<file path="src/rtl/icb_bank_slave_if.sv">
// ICB command/response channel bundle shared by the bank slave and its master.
// The master drives commands and response-ready; the slave drives command-ready and responses.
interface icb_bank_slave_if #(
    parameter int DW = 32
);
    logic            icb_cmd_valid;
    logic            icb_cmd_ready;
    logic            icb_cmd_read;
    logic [31:0]     icb_cmd_addr;
    logic [DW-1:0]   icb_cmd_wdata;
    logic [DW/8-1:0] icb_cmd_wmask;
    logic            icb_rsp_valid;
    logic            icb_rsp_ready;
    logic [DW-1:0]   icb_rsp_rdata;
    logic            icb_rsp_err;

    modport master (
        output icb_cmd_valid, icb_cmd_read, icb_cmd_addr, icb_cmd_wdata, icb_cmd_wmask, icb_rsp_ready,
        input  icb_cmd_ready, icb_rsp_valid, icb_rsp_rdata, icb_rsp_err
    );

    modport slave (
        input  icb_cmd_valid, icb_cmd_read, icb_cmd_addr, icb_cmd_wdata, icb_cmd_wmask, icb_rsp_ready,
        output icb_cmd_ready, icb_rsp_valid, icb_rsp_rdata, icb_rsp_err
    );
endinterface

</file>
<file path="src/rtl/icb_bank_slave.sv">
// ICB slave: CTRL/MODE/STATUS registers plus a word window routed to one of NUM_BANKS SRAMs.
// Latency: register/write response 1 cycle after accept, window read 2 cycles.
// Backpressure: one command in flight; cmd_ready drops until the response handshake completes.
module icb_bank_slave #(
    parameter logic [31:0] BASE_ADDR = 32'h1004_2000,
    parameter int          DW        = 32,
    parameter int          NUM_BANKS = 4,
    parameter int          DEPTH     = 4096,
    parameter int          AW        = $clog2(DEPTH)
) (
    input  logic            clk,
    input  logic            rst_n,
    icb_bank_slave_if.slave icb,
    output logic            mem_en,
    output logic            mem_we,
    output logic [3:0]      mem_bank,
    output logic [AW-1:0]   mem_addr,
    output logic [DW-1:0]   mem_wdata,
    output logic [DW/8-1:0] mem_wmask,
    input  logic [DW-1:0]   mem_rdata,
    output logic            ctrl_start,
    input  logic            acc_done
);
    localparam int          BW        = DW / 8;
    localparam int          BSH       = (BW > 1) ? $clog2(BW) : 0;
    localparam logic [31:0] WIN_BASE  = 32'h0000_1000;
    localparam logic [31:0] WIN_BYTES = 32'(DEPTH * BW);
    localparam logic [4:0]  NB        = 5'(NUM_BANKS);

    typedef enum logic [1:0] {IDLE, RD_WAIT, RSP} state_t;

    state_t        state_q;
    logic [3:0]    mode_q;
    logic          done_q, busy_q, start_q, rsp_err_q;
    logic [DW-1:0] rsp_rdata_q;

    logic [31:0]   offset, win_off;
    logic          hit_ctrl, hit_mode, hit_stat, hit_win, bank_ok;
    logic          accept, cmd_err, start_hit, stat_rd, rd_issue;
    logic [DW-1:0] rsp_rdata_d;

    always_comb begin
        offset      = icb.icb_cmd_addr - BASE_ADDR;
        win_off     = offset - WIN_BASE;
        hit_ctrl    = (offset == 32'h0);
        hit_mode    = (offset == 32'h4);
        hit_stat    = (offset == 32'h8);
        hit_win     = (offset >= WIN_BASE) && (win_off < WIN_BYTES);
        bank_ok     = ({1'b0, mode_q} < NB);
        accept      = icb.icb_cmd_valid && (state_q == IDLE);
        cmd_err     = !(hit_ctrl || hit_mode || hit_stat || hit_win)
                    || (hit_stat && !icb.icb_cmd_read)
                    || (hit_win && !bank_ok);
        start_hit   = accept && hit_ctrl && !icb.icb_cmd_read
                    && icb.icb_cmd_wmask[0] && icb.icb_cmd_wdata[0];
        stat_rd     = accept && hit_stat && icb.icb_cmd_read;
        mem_en      = accept && hit_win && bank_ok;
        rd_issue    = mem_en && icb.icb_cmd_read;
        mem_we      = !icb.icb_cmd_read;
        mem_bank    = mode_q;
        mem_addr    = win_off[BSH +: AW];
        mem_wdata   = icb.icb_cmd_wdata;
        mem_wmask   = icb.icb_cmd_wmask;
        // Register read data; STATUS returns the value before this access clears DONE.
        rsp_rdata_d = '0;
        if (icb.icb_cmd_read && hit_mode) rsp_rdata_d[3:0] = mode_q;
        if (icb.icb_cmd_read && hit_stat) rsp_rdata_d[1:0] = {busy_q, done_q};
    end

    always_ff @(posedge clk or negedge rst_n) begin
        if (!rst_n) begin
            state_q     <= IDLE;
            mode_q      <= '0;
            done_q      <= 1'b0;
            busy_q      <= 1'b0;
            start_q     <= 1'b0;
            rsp_err_q   <= 1'b0;
            rsp_rdata_q <= '0;
        end else begin
            start_q <= start_hit;
            // A completion landing on the same cycle as a clear must leave DONE set.
            if (acc_done)                    done_q <= 1'b1;
            else if (start_hit || stat_rd)   done_q <= 1'b0;
            if (start_hit)                   busy_q <= 1'b1;
            else if (acc_done)               busy_q <= 1'b0;
            if (accept && hit_mode && !icb.icb_cmd_read && icb.icb_cmd_wmask[0])
                mode_q <= icb.icb_cmd_wdata[3:0];
            unique case (state_q)
                IDLE: if (accept) begin
                    rsp_err_q   <= cmd_err;
                    rsp_rdata_q <= rsp_rdata_d;
                    state_q     <= rd_issue ? RD_WAIT : RSP;
                end
                RD_WAIT: begin
                    rsp_rdata_q <= mem_rdata;
                    state_q     <= RSP;
                end
                RSP: if (icb.icb_rsp_ready) begin
                    rsp_rdata_q <= '0;
                    rsp_err_q   <= 1'b0;
                    state_q     <= IDLE;
                end
                default: state_q <= IDLE;
            endcase
        end
    end

    assign icb.icb_cmd_ready = (state_q == IDLE);
    assign icb.icb_rsp_valid = (state_q == RSP);
    assign icb.icb_rsp_rdata = rsp_rdata_q;
    assign icb.icb_rsp_err   = rsp_err_q;
    assign ctrl_start        = start_q;
endmodule
</file>
<file path="src/flat_wrapper.sv">
// flat-port wrapper written by rule: the top's interface ports become plain ports
module icb_bank_slave_flat 
#(
    parameter logic [31:0] BASE_ADDR = 32'h1004_2000,
    parameter int          DW        = 32,
    parameter int          NUM_BANKS = 4,
    parameter int          DEPTH     = 4096,
    parameter int          AW        = $clog2(DEPTH)
)
  (clk, rst_n, mem_en, mem_we, mem_bank, mem_addr, mem_wdata, mem_wmask, mem_rdata, ctrl_start, acc_done, icb_icb_cmd_valid, icb_icb_cmd_read, icb_icb_cmd_addr, icb_icb_cmd_wdata, icb_icb_cmd_wmask, icb_icb_rsp_ready, icb_icb_cmd_ready, icb_icb_rsp_valid, icb_icb_rsp_rdata, icb_icb_rsp_err);
  icb_bank_slave_if #(.DW(DW)) icb_i ();
  input  logic clk;
  input  logic rst_n;
  output logic mem_en;
  output logic mem_we;
  output logic [3:0] mem_bank;
  output logic [AW-1:0] mem_addr;
  output logic [DW-1:0] mem_wdata;
  output logic [DW/8-1:0] mem_wmask;
  input  logic [DW-1:0] mem_rdata;
  output logic ctrl_start;
  input  logic acc_done;
  input wire logic [$bits(icb_i.icb_cmd_valid)-1:0] icb_icb_cmd_valid;
  input wire logic [$bits(icb_i.icb_cmd_read)-1:0] icb_icb_cmd_read;
  input wire logic [$bits(icb_i.icb_cmd_addr)-1:0] icb_icb_cmd_addr;
  input wire logic [$bits(icb_i.icb_cmd_wdata)-1:0] icb_icb_cmd_wdata;
  input wire logic [$bits(icb_i.icb_cmd_wmask)-1:0] icb_icb_cmd_wmask;
  input wire logic [$bits(icb_i.icb_rsp_ready)-1:0] icb_icb_rsp_ready;
  output wire logic [$bits(icb_i.icb_cmd_ready)-1:0] icb_icb_cmd_ready;
  output wire logic [$bits(icb_i.icb_rsp_valid)-1:0] icb_icb_rsp_valid;
  output wire logic [$bits(icb_i.icb_rsp_rdata)-1:0] icb_icb_rsp_rdata;
  output wire logic [$bits(icb_i.icb_rsp_err)-1:0] icb_icb_rsp_err;
  assign icb_i.icb_cmd_valid = icb_icb_cmd_valid;
  assign icb_i.icb_cmd_read = icb_icb_cmd_read;
  assign icb_i.icb_cmd_addr = icb_icb_cmd_addr;
  assign icb_i.icb_cmd_wdata = icb_icb_cmd_wdata;
  assign icb_i.icb_cmd_wmask = icb_icb_cmd_wmask;
  assign icb_i.icb_rsp_ready = icb_icb_rsp_ready;
  assign icb_icb_cmd_ready = icb_i.icb_cmd_ready;
  assign icb_icb_rsp_valid = icb_i.icb_rsp_valid;
  assign icb_icb_rsp_rdata = icb_i.icb_rsp_rdata;
  assign icb_icb_rsp_err = icb_i.icb_rsp_err;
  icb_bank_slave #(.BASE_ADDR(BASE_ADDR), .DW(DW), .NUM_BANKS(NUM_BANKS), .DEPTH(DEPTH), .AW(AW)) u_core (.clk(clk), .rst_n(rst_n), .icb(icb_i), .mem_en(mem_en), .mem_we(mem_we), .mem_bank(mem_bank), .mem_addr(mem_addr), .mem_wdata(mem_wdata), .mem_wmask(mem_wmask), .mem_rdata(mem_rdata), .ctrl_start(ctrl_start), .acc_done(acc_done));
endmodule
</file>
<file path="config.mk">
export PLATFORM = asap7
export DESIGN_NAME = icb_bank_slave_flat
export DESIGN_NICKNAME = d
export VERILOG_FILES = /design/src/rtl/icb_bank_slave_if.sv /design/src/rtl/icb_bank_slave.sv /design/src/flat_wrapper.sv
export SDC_FILE = /design/constraint.sdc
export NUM_CORES = 1
export LEC_CHECK = 0
export BUFFER_PORTS_ARGS = -buffer_cell BUFx4_ASAP7_75t_R
export CAP_MARGIN = 20
export CORE_ASPECT_RATIO = 0.8
export CORE_MARGIN = 1
export CORE_UTILIZATION = 49
export CORNER = TC
export CTS_CLUSTER_DIAMETER = 30
export CTS_CLUSTER_SIZE = 8
export DETAILED_ROUTE_END_ITERATION = 8
export GPL_TIMING_DRIVEN = 0
export PLACE_DENSITY = 0.89
export SLEW_MARGIN = 5
export SYNTH_ARGS = -nofsm -noshare
export SYNTH_HDL_FRONTEND = slang
export SYNTH_SLANG_ARGS = --single-unit
</file>
<file path="constraint.sdc">
# times in ps, capacitances in fF
create_clock -name clk -period 770 [get_ports clk]
set_clock_uncertainty 5 [all_clocks]
set_input_delay 38.5 -clock clk [delete_from_list [all_inputs] [get_ports clk]]
set_output_delay 38.5 -clock clk [all_outputs]
set_load 5 [all_outputs]
</file>
Word level (Yosys, flattened, before mapping)
Cells that the tools add are included.
Widths: inputs -> output; s select.
{"block": "totals", "reg_bits": 42, "mem_bits_rw": 0, "out_inout_bits": 90, "n_memories": 0, "romBits": 0, "latch_bits": 0, "inputBits": 106}
{"block": "classes", "n_bitwise": 0, "muxes": 16, "n_reduce_logical": 36, "div_mod_pow": 0, "shift": 0, "magnitude_cmp": 3, "add_sub_neg": 2, "multipliers": 0, "n_eq_ne": 6}
{"operator": "$pmux 32 s3", "count": 1}
{"operator": "$mux 32", "count": 2}
{"operator": "$eq 32x3->1 const B", "count": 1}
{"operator": "$eq 32x4->1 const B", "count": 1}
{"operator": "$ge 32x13->1 const B", "count": 1}
{"operator": "$logic_not 32->1", "count": 1}
{"operator": "$lt 32x15->1 const B", "count": 1}
{"operator": "$sub 32x13->32 const B", "count": 1}
{"operator": "$sub 32x29->32 const B", "count": 1}
{"operator": "$logic_and 1x1->1", "count": 18}
{"operator": "$mux 2", "count": 4}
{"operator": "$logic_or 1x1->1", "count": 6}
{"operator": "$mux 1", "count": 6}
{"operator": "$pmux 2 s3", "count": 1}
{"operator": "$reduce_and 3->1", "count": 2}
{"operator": "$reduce_bool 2->1", "count": 3}
{"operator": "$lt 4x3->1 const B", "count": 1}
{"operator": "$mux 4", "count": 1}
{"operator": "$logic_not 1->1", "count": 3}
{"operator": "$reduce_bool 3->1", "count": 1}
{"operator": "$eq 2x1->1 const B", "count": 1}
{"operator": "$eq 2x2->1 const B", "count": 1}
{"operator": "$logic_not 2->1", "count": 1}
{"operator": "$ne 2x1->1 const B", "count": 1}
{"operator": "other kinds (3)", "count": 3}

Longest topological paths before layout
Gate-level depths: netlist of run 1.
{"block": "depth", "word_depth": 10, "ltp_mapped": 9}

Worst setup path before layout of run 1
Ideal clock, no wire load.
{"block": "synth_timing", "path_type": "in2reg", "start": "in icb_icb_cmd_addr[14]", "end": "reg u_core.rsp_rdata_q[2] (netlist: u_core.icb.icb_rsp_rdata[2])", "setup_time_ps": 28.5, "required_ps": 736.5, "path_stages": 9, "arrival_time_ps": 314.1, "slack_ps": 422.4, "path_cell_list": "BUFx6f OR5x1 BUFx6f AO221x1 OR5x1 AOI211x1 NAND2x2 OR5x1 AOI22x1"}
{"block": "synth_between", "elab_chain_len": 6}
{"item": "start, declared", "line_no": "flat_wrapper.sv:25", "text": "input wire logic [$bits(icb_i.icb_cmd_addr)-1:0] icb_icb_cmd_addr;"}
{"item": "$sub 32x29->32", "line_no": "icb_bank_slave.sv:43", "text": "offset = icb.icb_cmd_addr - BASE_ADDR;"}
{"item": "$eq 32x3->1", "line_no": "icb_bank_slave.sv:46", "text": "hit_mode = (offset == 32'h4);"}
{"item": "$logic_and 1x1->1", "line_no": "icb_bank_slave.sv:66", "text": "if (icb.icb_cmd_read && hit_mode) rsp_rdata_d[3:0] = mode_q;"}
{"item": "$mux 4", "line_no": "icb_bank_slave.sv:66"}
{"item": "$mux 32", "line_no": "icb_bank_slave.sv:89", "text": "IDLE: if (accept) begin"}
{"item": "$pmux 32 s3", "line_no": "icb_bank_slave.sv:88", "text": "unique case (state_q)"}
{"item": "end signal, assigned", "line_no": "icb_bank_slave.sv:91", "text": "rsp_rdata_q <= rsp_rdata_d;"}
{"item": "end signal, assigned", "line_no": "icb_bank_slave.sv:95", "text": "rsp_rdata_q <= mem_rdata;"}
{"item": "end, declared", "line_no": "icb_bank_slave.sv:35", "text": "logic [DW-1:0] rsp_rdata_q;"}
No other way between the ends. The select of a mux whose other input is x is not followed.
A chain may end at the register's enable or synchronous reset.

Worst setup path after layout of run 1
{"block": "layout_timing", "start": "reg u_core.mode_q[3] (netlist: u_core.mem_bank[3])", "end": "out mem_en"}
{"block": "layout_between", "elab_chain_len": 2}
{"item": "start, declared", "line_no": "icb_bank_slave.sv:33", "text": "logic [3:0] mode_q;"}
{"item": "start signal, assigned", "line_no": "icb_bank_slave.sv:87", "text": "mode_q <= icb.icb_cmd_wdata[3:0];"}
{"item": "$lt 4x3->1", "line_no": "icb_bank_slave.sv:49", "text": "bank_ok = ({1'b0, mode_q} < NB);"}
{"item": "$logic_and 1x1->1", "line_no": "icb_bank_slave.sv:57", "text": "mem_en = accept && hit_win && bank_ok;"}
{"item": "end, declared", "line_no": "flat_wrapper.sv:14", "text": "output logic mem_en;"}
No other way between the ends.

==> key figures, run 1 <==
Setup path
  • CP Class: flip-flop to output pin
  • Critical Path AT: 354 ps
  • Critical-path maximum fanout: 3
  • WP data required: 727 ps
  • Setup crit end kind: output pin
  • Critical Path Start Type: flip-flop

STA
  • Final Slew Violations: 0
  • Slew @ Worst Pin: between 100 and 150 ps
  • Slew HR: 62.0%
  • Crit path time final: 398 ps
  • TNS Setup: 0 ps
  • Tcrit/Tclk final: between 50% and 60%
  • Max Freq: 2510 MHz
  • Hold_ws: -1.01 ps
  • RSZ-0062 raised after global routing: no
  • Final Hold Viols: 1
  • Final Setup Violations: 0

Yosys
  • Largest family of logic cells by synthesized area: compound AO/OA/AOI/OAI gates
  • Post-synth ARST share: 100%
  • Top post-synthesis cells by count: BUFx2 (57), INVx1 (54), DFFASRHQNx1 (42), AO32x1 (31), AO21x1 (16)
  • Cell with the most instances after synthesis: BUFx2
  • Yosys top cell area share: about two fifths
  • Xor/xnor share of the synthesized area: 2.03%
  • Synthesized flop and latch total: 42
  • Synthesized cell area: 39.5 um2
  • Compound-gate portion of the synthesized area: approximately 23%
  • Largest cells by area after synthesis: DFFASRHQNx1 (40%), BUFx2 (11%), AO32x1 (9.1%)
  • Number of synthesis warnings: 1
  • Cell taking the most area after synthesis: DFFASRHQNx1
  • Yosys cell types: 34
  • Simple-Gate Fraction of Synth Area: between 15 and 20%
  • Top_reg_cell synth: DFFASRHQNx1
  • Syn_area_per_cell: around 0.13 um2
  • Synth Instances: roughly 310
  • Sequential area share after synthesis: 40.3%
  • Area share of fa/ha/maj cells after synthesis: 0.332%

Route
  • Total routed wirelength: between 1 and 1.5 mm
  • DR vias/cell: 6.68
  • Via count: roughly 4,000
  • Wire length per cell: 1.95 um
  • Antenna Violating Nets Remaining: 0
  • Drt first pass iters: 4
  • DRT iter0 DRCs: 117
  • Residual DRC: 0

Global routing
  • Largest net degree at the start of global routing: 43
  • Tot GR Track Use: roughly 11%
  • First-pass GRT wire length: 1.73 mm
  • Total global routing overflow: 0
  • Vias in the first global route: 3,855

Clock network
  • Cts repair resizes: 0
  • Clock sinks: 42
  • CTS Buf Count: 5
  • Clock transition at path regs: 40 ps
  • Clock H-tree levels: 2
  • Clock root buffer: BUFx2
  • Clock buffer depth: 2
  • Clock latency on the worst-skew pair: 55 ps
  • CTS tree: built

Layout
  • Share of cells above drive strength 1: a little over half
  • # diodes: 0
  • Post-layout util: 78.8%
  • Layout net count: 644
  • Finished Layout Cells: slightly below 600
  • Area growth, synth to finish: 55.8%

Die
  • I/O pin cnt: 196
  • # rows: 29
  • Die height: 10.0 um
  • Chip width: around 12 um
  • Die area: roughly 120 um2
  • Initial Util: 50.5%
  • Core region area: 78.2 um2

Flow run
  • Max Cap Viol: 0

Run status
  • Outcome: complete, but fails checks
  • Failing checks: hold timing

Min path
  • Worst Hold Class: primary input to asynchronous set/reset pin

Pwr
  • PwrDens: 2100 nW/um2
  • PnR Total Power: 0.000130 W
  • Maximum VDD drop: 1.22 mV
  • Leak: about 52 nW

Placement
  • IO buf count: 162
  • Final GP Congestion: 0.575
  • Dpl cells: 569
  • Placed wire-length estimate: 950 um
report_power, final:
group          internal, W  leakage [nW]  switching (W)  total (W)
Sequential       0.0000385          6.10    0.000000843  0.0000394
Combinational    0.0000287          45.5      0.0000310  0.0000597
Clock           0.00000908         0.588      0.0000215  0.0000306
worst max-delay path, cell delays in order, from the launching register on:
cell,delay (ps)
DFFASRHQNx1,65
INVx1,18
OR4x1,35
OR5x1,47
OR5x1,47
AOI21x1,22
AND3x2,33
BUFx4,31
layer usage:
layer	part of all wire [%]	wire length (um)	vias to the layer above	track usage (%)
M7	0	0	-	0
M2	30	350	1981	22.8
M5	8.9	104	0	5.55
M4	14	158	129	4.98
M1	-	-	1468	-
M3	47	549	408	20.8
M6	0	0	0	0
path summary, 6_finish.rpt:
kind	startpoint	to	slack [ps]	depth (start not counted)
setup / recovery	u_core.mem_bank[3]	mem_en	372	7
hold / removal	rst_n	u_core.icb.icb_rsp_rdata[23]	-1	2
setup reg to reg	u_core.mem_bank[3]	u_core.state_q[0]	464	7
hold reg to reg	u_core.busy_q	u_core.busy_q	51	1
max in group asynchronous	rst_n	u_core.mem_bank[2]	718	2
min in group clk	mem_rdata[28]	u_core.icb.icb_rsp_rdata[28]	3	2
final cells by class:
class                           instances  area [um2]
Timing Repair Buffer                  182        18.0
Multi-Input combinational cell        152        16.8
Fill cell                             385        16.6
Sequential cell                        42        15.9
Buffer                                 59        4.45
Inverter                               54        2.36
Tie cell                               42        1.84
Tap cell                               58        1.69
Clock buffer                            6       0.437
Clock inverter                          2       0.160
cells by family (layout without fill, tap and decap cells):
group,Yosys count,after routing
buffers and inverters,113,303
flip-flops,42,42
AND/OR/NAND/NOR,68,68
XOR/XNOR,5,5
other,1,42
adder cells (fa/ha/maj),1,1
AO/OA/AOI/OAI,78,78
sequential cells by signal, indices dropped and copies added, names as in the netlist:
register / flops
u_core.mem_bank: 4
u_core.done_q: 1
u_core.ctrl_start: 1
u_core.icb.icb_rsp_err: 1
u_core.icb.icb_rsp_rdata: 32
u_core.busy_q: 1
u_core.state_q: 2
placed cells by master (no fill, tap or decap), types with 2 or more instances in the layout:
cell | Yosys | final
OR5x1 | 12 | 12
AND4x1 | 2 | 2
OR2x2 | 3 | 3
DFFASRHQNx1 | 42 | 42
NAND2x1 | 4 | 4
AND3x1 | 4 | 4
INVx1 | 54 | 54
BUFx4 | 0 | 162
OR4x1 | 10 | 10
AND2x2 | 9 | 9
AOI21x1 | 7 | 7
AO32x1 | 31 | 31
NOR2x1 | 2 | 2
AOI211x1 | 5 | 5
NOR3x1 | 2 | 2
OA21x2 | 10 | 10
XNOR2x2 | 3 | 3
OAI21x1 | 2 | 2
OR3x1 | 15 | 15
BUFx2 | 57 | 83
XOR2x2 | 2 | 2
AOI22x1 | 3 | 3
AO21x1 | 16 | 16
BUFx6f | 2 | 2
TIEHIx1 | 1 | 42
timing repair:
action,4_1_cts,5_1_grt
endpoints found under the hold margin,45,17
setup buffers,0,0
hold buffers,3,17
endpoints found under the setup margin,0,0
through the flow:
step	worst slack [ps]	instance area, um2
floorplan	422	41.3
global placement	390	59.6
detailed placement	389	59.6
CTS	374	60.4
global route	366	61.6
finish	372	61.6
Note: power is estimated with default switching activity, not from simulation.
==> run 2, diff against run 1 <==
Settings changed: ABC_AREA set to 1, CORE_UTILIZATION 49 to 47, PLACE_DENSITY 0.89 to 0.82.
Clock period 770 ps to 410 ps, I/O delays scaled along.
==> run 2 against run 1 <==
  * The run now ends clean
  * Global-route usage down 1.1 points
  * Wire length down 1.7%
  * First-iteration DRC count fell by 43%
  * Die area increased by 17%
  * Sequential power up 93%
  * Largest cell class unchanged
==> key figures, run 2 <==
Die
  • I/O pin cnt: 196 (unchanged)
  • Die height: 10.9 um (+8.2%)
  • Core region area: 95.2 um2 (+22%)
  • Die area: 142 um2 (+17%)
  • # rows: 32 (+10%)
  • Chip width: 13.1 um (+8.6%)
  • Initial Util: 48.5% (-2.1 points)

Flow run
  • Max Cap Viol: 0 (unchanged)

Route
  • Via count: 4,072 (+2.2%)
  • Antenna Violating Nets Remaining: 0 (unchanged)
  • Residual DRC: 0 (unchanged)
  • Total routed wirelength: 1.14 mm (-1.7%)
  • DR vias/cell: 5.90 (-12%)
  • Drt first pass iters: 4 (unchanged)
  • Wire length per cell: 1.66 um (-15%)
  • DRT iter0 DRCs: 67 (-43%)

Yosys
  • Yosys cell types: 27 (-21%)
  • Yosys top cell area share: 34.5% (-5.7 points)
  • Post-synth ARST share: 100% (unchanged)
  • Synthesized cell area: 46.1 um2 (+17%)
  • Largest cells by area after synthesis: DFFASRHQNx1 (35%), BUFx2 (8.7%), INVx1 (7.6%)
  • Cell taking the most area after synthesis: DFFASRHQNx1
  • Top_reg_cell synth: DFFASRHQNx1
  • Top post-synthesis cells by count: INVx1 (80), BUFx2 (55), DFFASRHQNx1 (42), NAND2x1 (31), NOR2x1 (31)
  • Sequential area share after synthesis: 34.5% (-5.7 points)
  • Number of synthesis warnings: 1 (unchanged)
  • Synthesized flop and latch total: 42 (unchanged)
  • Synth Instances: 376 (+22%)
  • Syn_area_per_cell: 0.123 um2 (-4.5%)
  • Cell with the most instances after synthesis: INVx1

Setup path
  • CP Class: primary input to output pin
  • Crit path max-delay family: simple AND/OR/NAND/NOR gates
  • Critical-path top delay cell: OAI21x1
  • WP data required: 385 ps (-342 ps)
  • Critical-path maximum fanout: 7 (+4)
  • Crit path cell chain: BUFx4, NOR2x2, NAND2x2, OAI21x1, NAND3x1, AOI21x1, NAND2x1, XOR2x2, NAND2x1, NOR2x1, NAND3x2, NOR2x1, BUFx4
  • Critical Path Start Type: primary input
  • Critical Path AT: 348 ps (-6 ps)
  • Setup crit end kind: output pin
  • Buf/Inv on CP: 2 (unchanged)
  • CP max stage delay: 40 ps (-25 ps)

Clock network
  • Clock root buffer: BUFx4
  • CTS Buf Count: 5 (unchanged)
  • Cts repair resizes: 0 (unchanged)
  • Clock transition at path regs: 24 ps (-17 ps)
  • Clock latency on the worst-skew pair: 57 ps (+2 ps)
  • CTS tree: built
  • Clock buffer depth: 2 (unchanged)
  • Clock H-tree levels: 2 (unchanged)
  • Clock sinks: 42 (unchanged)

Run status
  • Outcome: finished clean

Layout
  • Seq. cell area: 15.9 um2 (unchanged)
  • Fill count: 508 (+32%)
  • Share of cells above drive strength 1: 48.2% (-4.3 points)
  • Max reg flops: 32 (unchanged)
  • Area growth, synth to finish: 52.0%
  • Multi-input logic area: 22.6 um2 (+35%)
  • Commonest cells after routing, fill and taps aside: BUFx4 (169), BUFx2 (93), INVx1 (80)
  • Commonest non-fill, non-tap cell in the layout: BUFx4
  • # diodes: 0 (unchanged)
  • Layout net count: 731 (+14%)

STA
  • Tcrit/Tclk final: 91.2%
  • Max Freq: 2680 MHz
  • RSZ-0062 raised after global routing: no
  • TNS Setup: 0 ps (unchanged)
  • Slew @ Worst Pin: 185 ps (+63.6 ps)
  • Final Setup Violations: 0 (unchanged)
  • Final Slew Violations: 0 (unchanged)
  • Slew HR: 42.2% (-20 points)
  • Hold_ws: 0.593 ps (+1.60 ps)
  • Final Hold Viols: 0 (-1)
  • Crit path time final: around 370 ps

Global routing
  • Largest net degree at the start of global routing: 43 (unchanged)
  • Vias in the first global route: 4,155 (+7.8%)
  • Tot GR Track Use: 9.89% (-1.1 points)
  • Total global routing overflow: 0 (unchanged)
  • First-pass GRT wire length: 1.87 mm (+7.8%)

Placement
  • IO buf count: 164 (+1.2%)
  • Placed wire-length estimate: 982 um (+3.3%)
  • Final GP Congestion: 0.580 (+0.99%)

Pwr
  • Maximum VDD drop: 2.10 mV (+72%)
  • Leak: 56.9 nW (+9.1%)
  • PwrDens: 3990 nW/um2 (+90%)

Min path
  • Worst Hold Class: primary input to flip-flop
-- run 2: cell types whose count changed after synthesis, sizes merged, moves of 12 or more --
| cell | before | now |
|---|---|---|
| NOR2 | 2 | 37 |
| OAI21 | 2 | 14 |
| NAND3 | 1 | 14 |
| OR5 | 12 | 0 |
| NAND2 | 5 | 34 |
| INV | 54 | 81 |
-- run 2: tightest hold or removal path: cells and delay by family --
family | cells | cell delay, ps
compound gates | 1 | 8
buf+inv | 3 | 49
-- run 2: logic make-up (layout without fill, tap and decap cells) --
family          count (synthesis)  after routing  share of synthesized area [%]
buf+inv                       136            345                           16.4
simple gates                  121            121                           29.8
compound gates                 72             72                           17.8
flops                          42             42                           34.5
xor+xnor                        4              4                           1.39
other cells                     1             42                         0.0948
-- run 2: cell type report --
| class | count | area share (%) |
|---|---|---|
| Buffer | 55 | 5.72 |
| Clock buffer | 7 | 1.08 |
| Clock inverter | 1 | 0.166 |
| Inverter | 81 | 5.08 |
| Multi-Input combinational cell | 197 | 32.2 |
| Sequential cell | 42 | 22.7 |
| Tap cell | 64 | 2.66 |
| Tie cell | 42 | 2.62 |
| Timing Repair Buffer | 201 | 27.7 |
-- run 2: final timing paths --
kind / start / to / slack, ps / depth (start not counted)
setup / recovery: icb_icb_cmd_addr[14] / mem_en / 36 / 13
hold / removal: acc_done / u_core.done_q / 0.6 / 4
setup reg to reg: u_core.state_q[1] / u_core.icb.icb_rsp_rdata[5] / 104 / 6
hold reg to reg: u_core.icb.icb_rsp_err / u_core.icb.icb_rsp_err / 60 / 3
max in group asynchronous: rst_n / u_core.icb.icb_rsp_err / 333 / 3
min in group asynchronous: rst_n / u_core.icb.icb_rsp_rdata[27] / 24 / 3
-- run 2: repair_timing --
item | 4_1_cts | 5_1_grt
hold endpoints to repair | 77 | 1
setup buffers | 0 | 0
hold buffers | 36 | 1
-- run 2: where the power goes --
part	total (W)	switching, W	internal, W	leakage [nW]
logic	0.000128	0.0000695	0.0000587	49.8
registers	0.0000761	0.00000196	0.0000741	6.12
clock network	0.0000752	0.0000408	0.0000344	1.06
-- run 2: per-stage QoR --
stage	util (%)	worst slack [ps]	total power, W	instance area [um2]	instances
after detailed placement	69.9	28.3	0.000201	66.5	645
after global routing	73.6	19.5	0.000289	70.1	690
after global placement	69.9	31.8	0.000200	66.5	645
after floorplan	-	83.0	0.000151	47.9	417
final	73.6	36.2	0.000280	70.1	690
after CTS	73.6	33.3	0.000280	70.0	689
-- run 2: layer usage --
metal  GRT usage (%)  routed length (um)  up-vias
M1                 -                   -     1617
M2              20.8                 368     2000
M3              18.7                 517      352
M4              5.03                 172      103
M5              4.32                  84        0
M6                 0                   0        0
M7                 0                   0        -
==> run 3, diff against run 2 <==
Settings changed: CORE_ASPECT_RATIO 0.8 to 0.75.
==> run 3 against run 2 <==
  * Sequential cell count is the same
  * Fmax fell by 1.1%
  * Clock-buffer cell count stayed put
  * Sequential share of layout area is 0.12 points lower
  * Final cell count fell by 0.14%
  * Die area increased by 0.12%
  * Sequential power is essentially flat
  * Power increased by 4.1%
  * Critical endpoint unchanged
  * Largest power group unchanged
==> key figures, run 3 (same netlist as run 2, synthesis figures left out) <==
Run status
  • Outcome: finished clean

STA
  • Final Hold Viols: 0 (unchanged)
  • Tcrit/Tclk final: 92.2% (+1.0 points)
  • Final Slew Violations: 0 (unchanged)
  • Slew HR: 41.5% (-0.71 points)
  • Max Freq: 2650 MHz (-1.1%)
  • Slew @ Worst Pin: 187 ps (+2.27 ps)
  • RSZ-0062 raised after global routing: no
  • TNS Setup: 0 ps (unchanged)
  • Final Setup Violations: 0 (unchanged)
  • Worst Slack Setup Final: 32.1 ps (-4.10 ps)
  • Crit path time final: 378 ps (+4.10 ps)

Placement
  • Pre-CTS setup slack: 28.5 ps (+0.146 ps)
  • IO buf count: 164 (unchanged)
  • Placed wire-length estimate: 982 um (about the same)
  • Final GP Congestion: 0.555 (-4.3%)

Route
  • Via count: 4,185 (+2.8%)
  • Drt first pass iters: 4 (unchanged)
  • DR vias/cell: 6.07 (+2.9%)
  • DRT iter0 DRCs: 76 (+13%)
  • Total routed wirelength: 1.18 mm (+3.3%)
  • Wire length per cell: 1.71 um (+3.5%)
  • Antenna Violating Nets Remaining: 0 (unchanged)
  • Residual DRC: 0 (unchanged)

Layout
  • Share of cells above drive strength 1: 48.3% (+0.083 points)
  • Seq. cell area: 15.9 um2 (unchanged)
  • Multi-input logic area: 22.6 um2 (unchanged)
  • Commonest non-fill, non-tap cell in the layout: BUFx4
  • Layout net count: 732 (+0.14%)
  • # diodes: 0 (unchanged)
  • Fill count: 518 (+2.0%)
  • Max reg flops: 32 (unchanged)
  • Commonest cells after routing, fill and taps aside: BUFx4 (169), BUFx2 (93), INVx1 (80)
  • Area growth, synth to finish: 52.8%

Global routing
  • Largest net degree at the start of global routing: 43 (unchanged)
  • GR Util M2: 20.9% (+0.11 points)
  • Vias in the first global route: 4,199 (+1.1%)
  • Most Crowded Layer GR: M2
  • Tot GR Track Use: 10.0% (+0.12 points)
  • First-pass GRT wire length: 1.86 mm (-0.11%)
  • M4 GRT Util: 3.76% (-1.3 points)
  • GR Util M3: 20.0% (+1.3 points)
  • Total global routing overflow: 0 (unchanged)

Setup path
  • Worst r2r src: u_core.state_q[1]
  • CP startpoint: icb_icb_cmd_addr[14]
  • Setup crit end kind: output pin
  • CP Class: primary input to output pin
  • Critical Path AT: 352 ps (+4 ps)
  • Critical Path Start Type: primary input
  • WP data required: 385 ps (about the same)
  • Critical-path maximum fanout: 7 (unchanged)

Clock network
  • CTS tree: built
  • Clock latency on the worst-skew pair: 57 ps (about the same)
  • Cts repair resizes: 0 (unchanged)
  • Clock H-tree levels: 2 (unchanged)
  • Clock root buffer: BUFx4
  • Clock transition at path regs: 26 ps (+2 ps)
  • Clock sinks: 42 (unchanged)
  • Clock buffer depth: 2 (unchanged)
  • CTS Buf Count: 5 (unchanged)

Die
  • Initial Util: 48.4% (-0.097 points)
  • Chip width: 13.4 um (+2.8%)
  • Core region area: 95.4 um2 (+0.20%)
  • Die height: 10.6 um (-2.6%)
  • Die area: 142 um2 (+0.12%)
  • # rows: 31 (-3.1%)
  • I/O pin cnt: 196 (unchanged)

Pwr
  • Maximum VDD drop: 1.85 mV (-12%)
  • Leak: 57.3 nW (+0.64%)
  • PnR Total Power: 0.000291 W (+4.1%)
  • PwrDens: 4130 nW/um2 (+3.6%)

Flow run
  • Max Cap Viol: 0 (unchanged)

Min path
  • Min-delay src: icb_icb_cmd_addr[3]
  • Worst Hold Class: primary input to flip-flop
## run 3: cell types whose count changed in the layout (fill, tap and decap cells not counted)
| cell | change |
|---|---|
| BUFx10 | +2 |
| BUFx8 | -1 |
| CKINVDCx5p33 | +1 |
| INVx6 | -1 |
## run 3: area by class of cell
class	instances	area share, %
well taps	62	2.57
multi-input cells	197	32.1
flip-flops and latches	42	22.6
plain buffers	55	5.69
clock buffers	7	1.30
inverters	81	5.05
tie cells	42	2.61
clock inverters	1	0.455
repair buffers	202	27.7
## run 3: worst max-delay path, stage by stage
cell	delay [ps]
BUFx4	28
NOR2x2	28
NAND2x2	16
OAI21x1	40
NAND3x1	32
AOI21x1	23
NAND2x1	12
XOR2x2	36
NAND2x1	19
NOR2x1	20
NAND3x2	24
NOR2x1	14
BUFx4	33
## run 3: stage by stage
stage	util [%]	instances	instance area (um2)	hold WS, ps
2_1_floorplan	-	417	47.9	-5.66
3_3_place_gp	69.7	643	66.5	39.4
3_5_place_dp	69.7	643	66.5	39.6
4_1_cts	73.9	689	70.5	0.563
5_1_grt	73.9	689	70.5	0.861
6_report	73.9	689	70.5	1.74
## run 3: routing by layer
metal	routed length [um]	up-vias	share of wire, %
M7	0	-	0
M6	0	0	0
M5	100	0	8.5
M4	134	129	11
M3	550	328	47
M2	396	2109	34
M1	-	1619	-
## run 3: report_power, final
| group | internal [W] | switching, W | leakage (nW) |
|---|---|---|---|
| sequential | 0.0000741 | 0.00000192 | 6.12 |
| combinational | 0.0000588 | 0.0000699 | 49.8 |
| clock | 0.0000443 | 0.0000420 | 1.35 |
## run 3: worst paths after layout
check | cells after the start | slack (ps) | to
setup / recovery | 13 | 32 | mem_en
hold / removal | 4 | 2 | u_core.icb.icb_rsp_err
setup reg to reg | 6 | 104 | u_core.icb.icb_rsp_rdata[8]
hold reg to reg | 2 | 61 | u_core.icb.icb_rsp_rdata[19]
max in group asynchronous | 3 | 335 | u_core.state_q[1]
min in group asynchronous | 3 | 26 | u_core.icb.icb_rsp_rdata[5]
## run 3: what timing repair did
| item | CTS | global route |
|---|---|---|
| endpoints found under the hold margin | 78 | 0 |
| setup buffers | 0 | 0 |
| hold buffers | 38 | 0 |
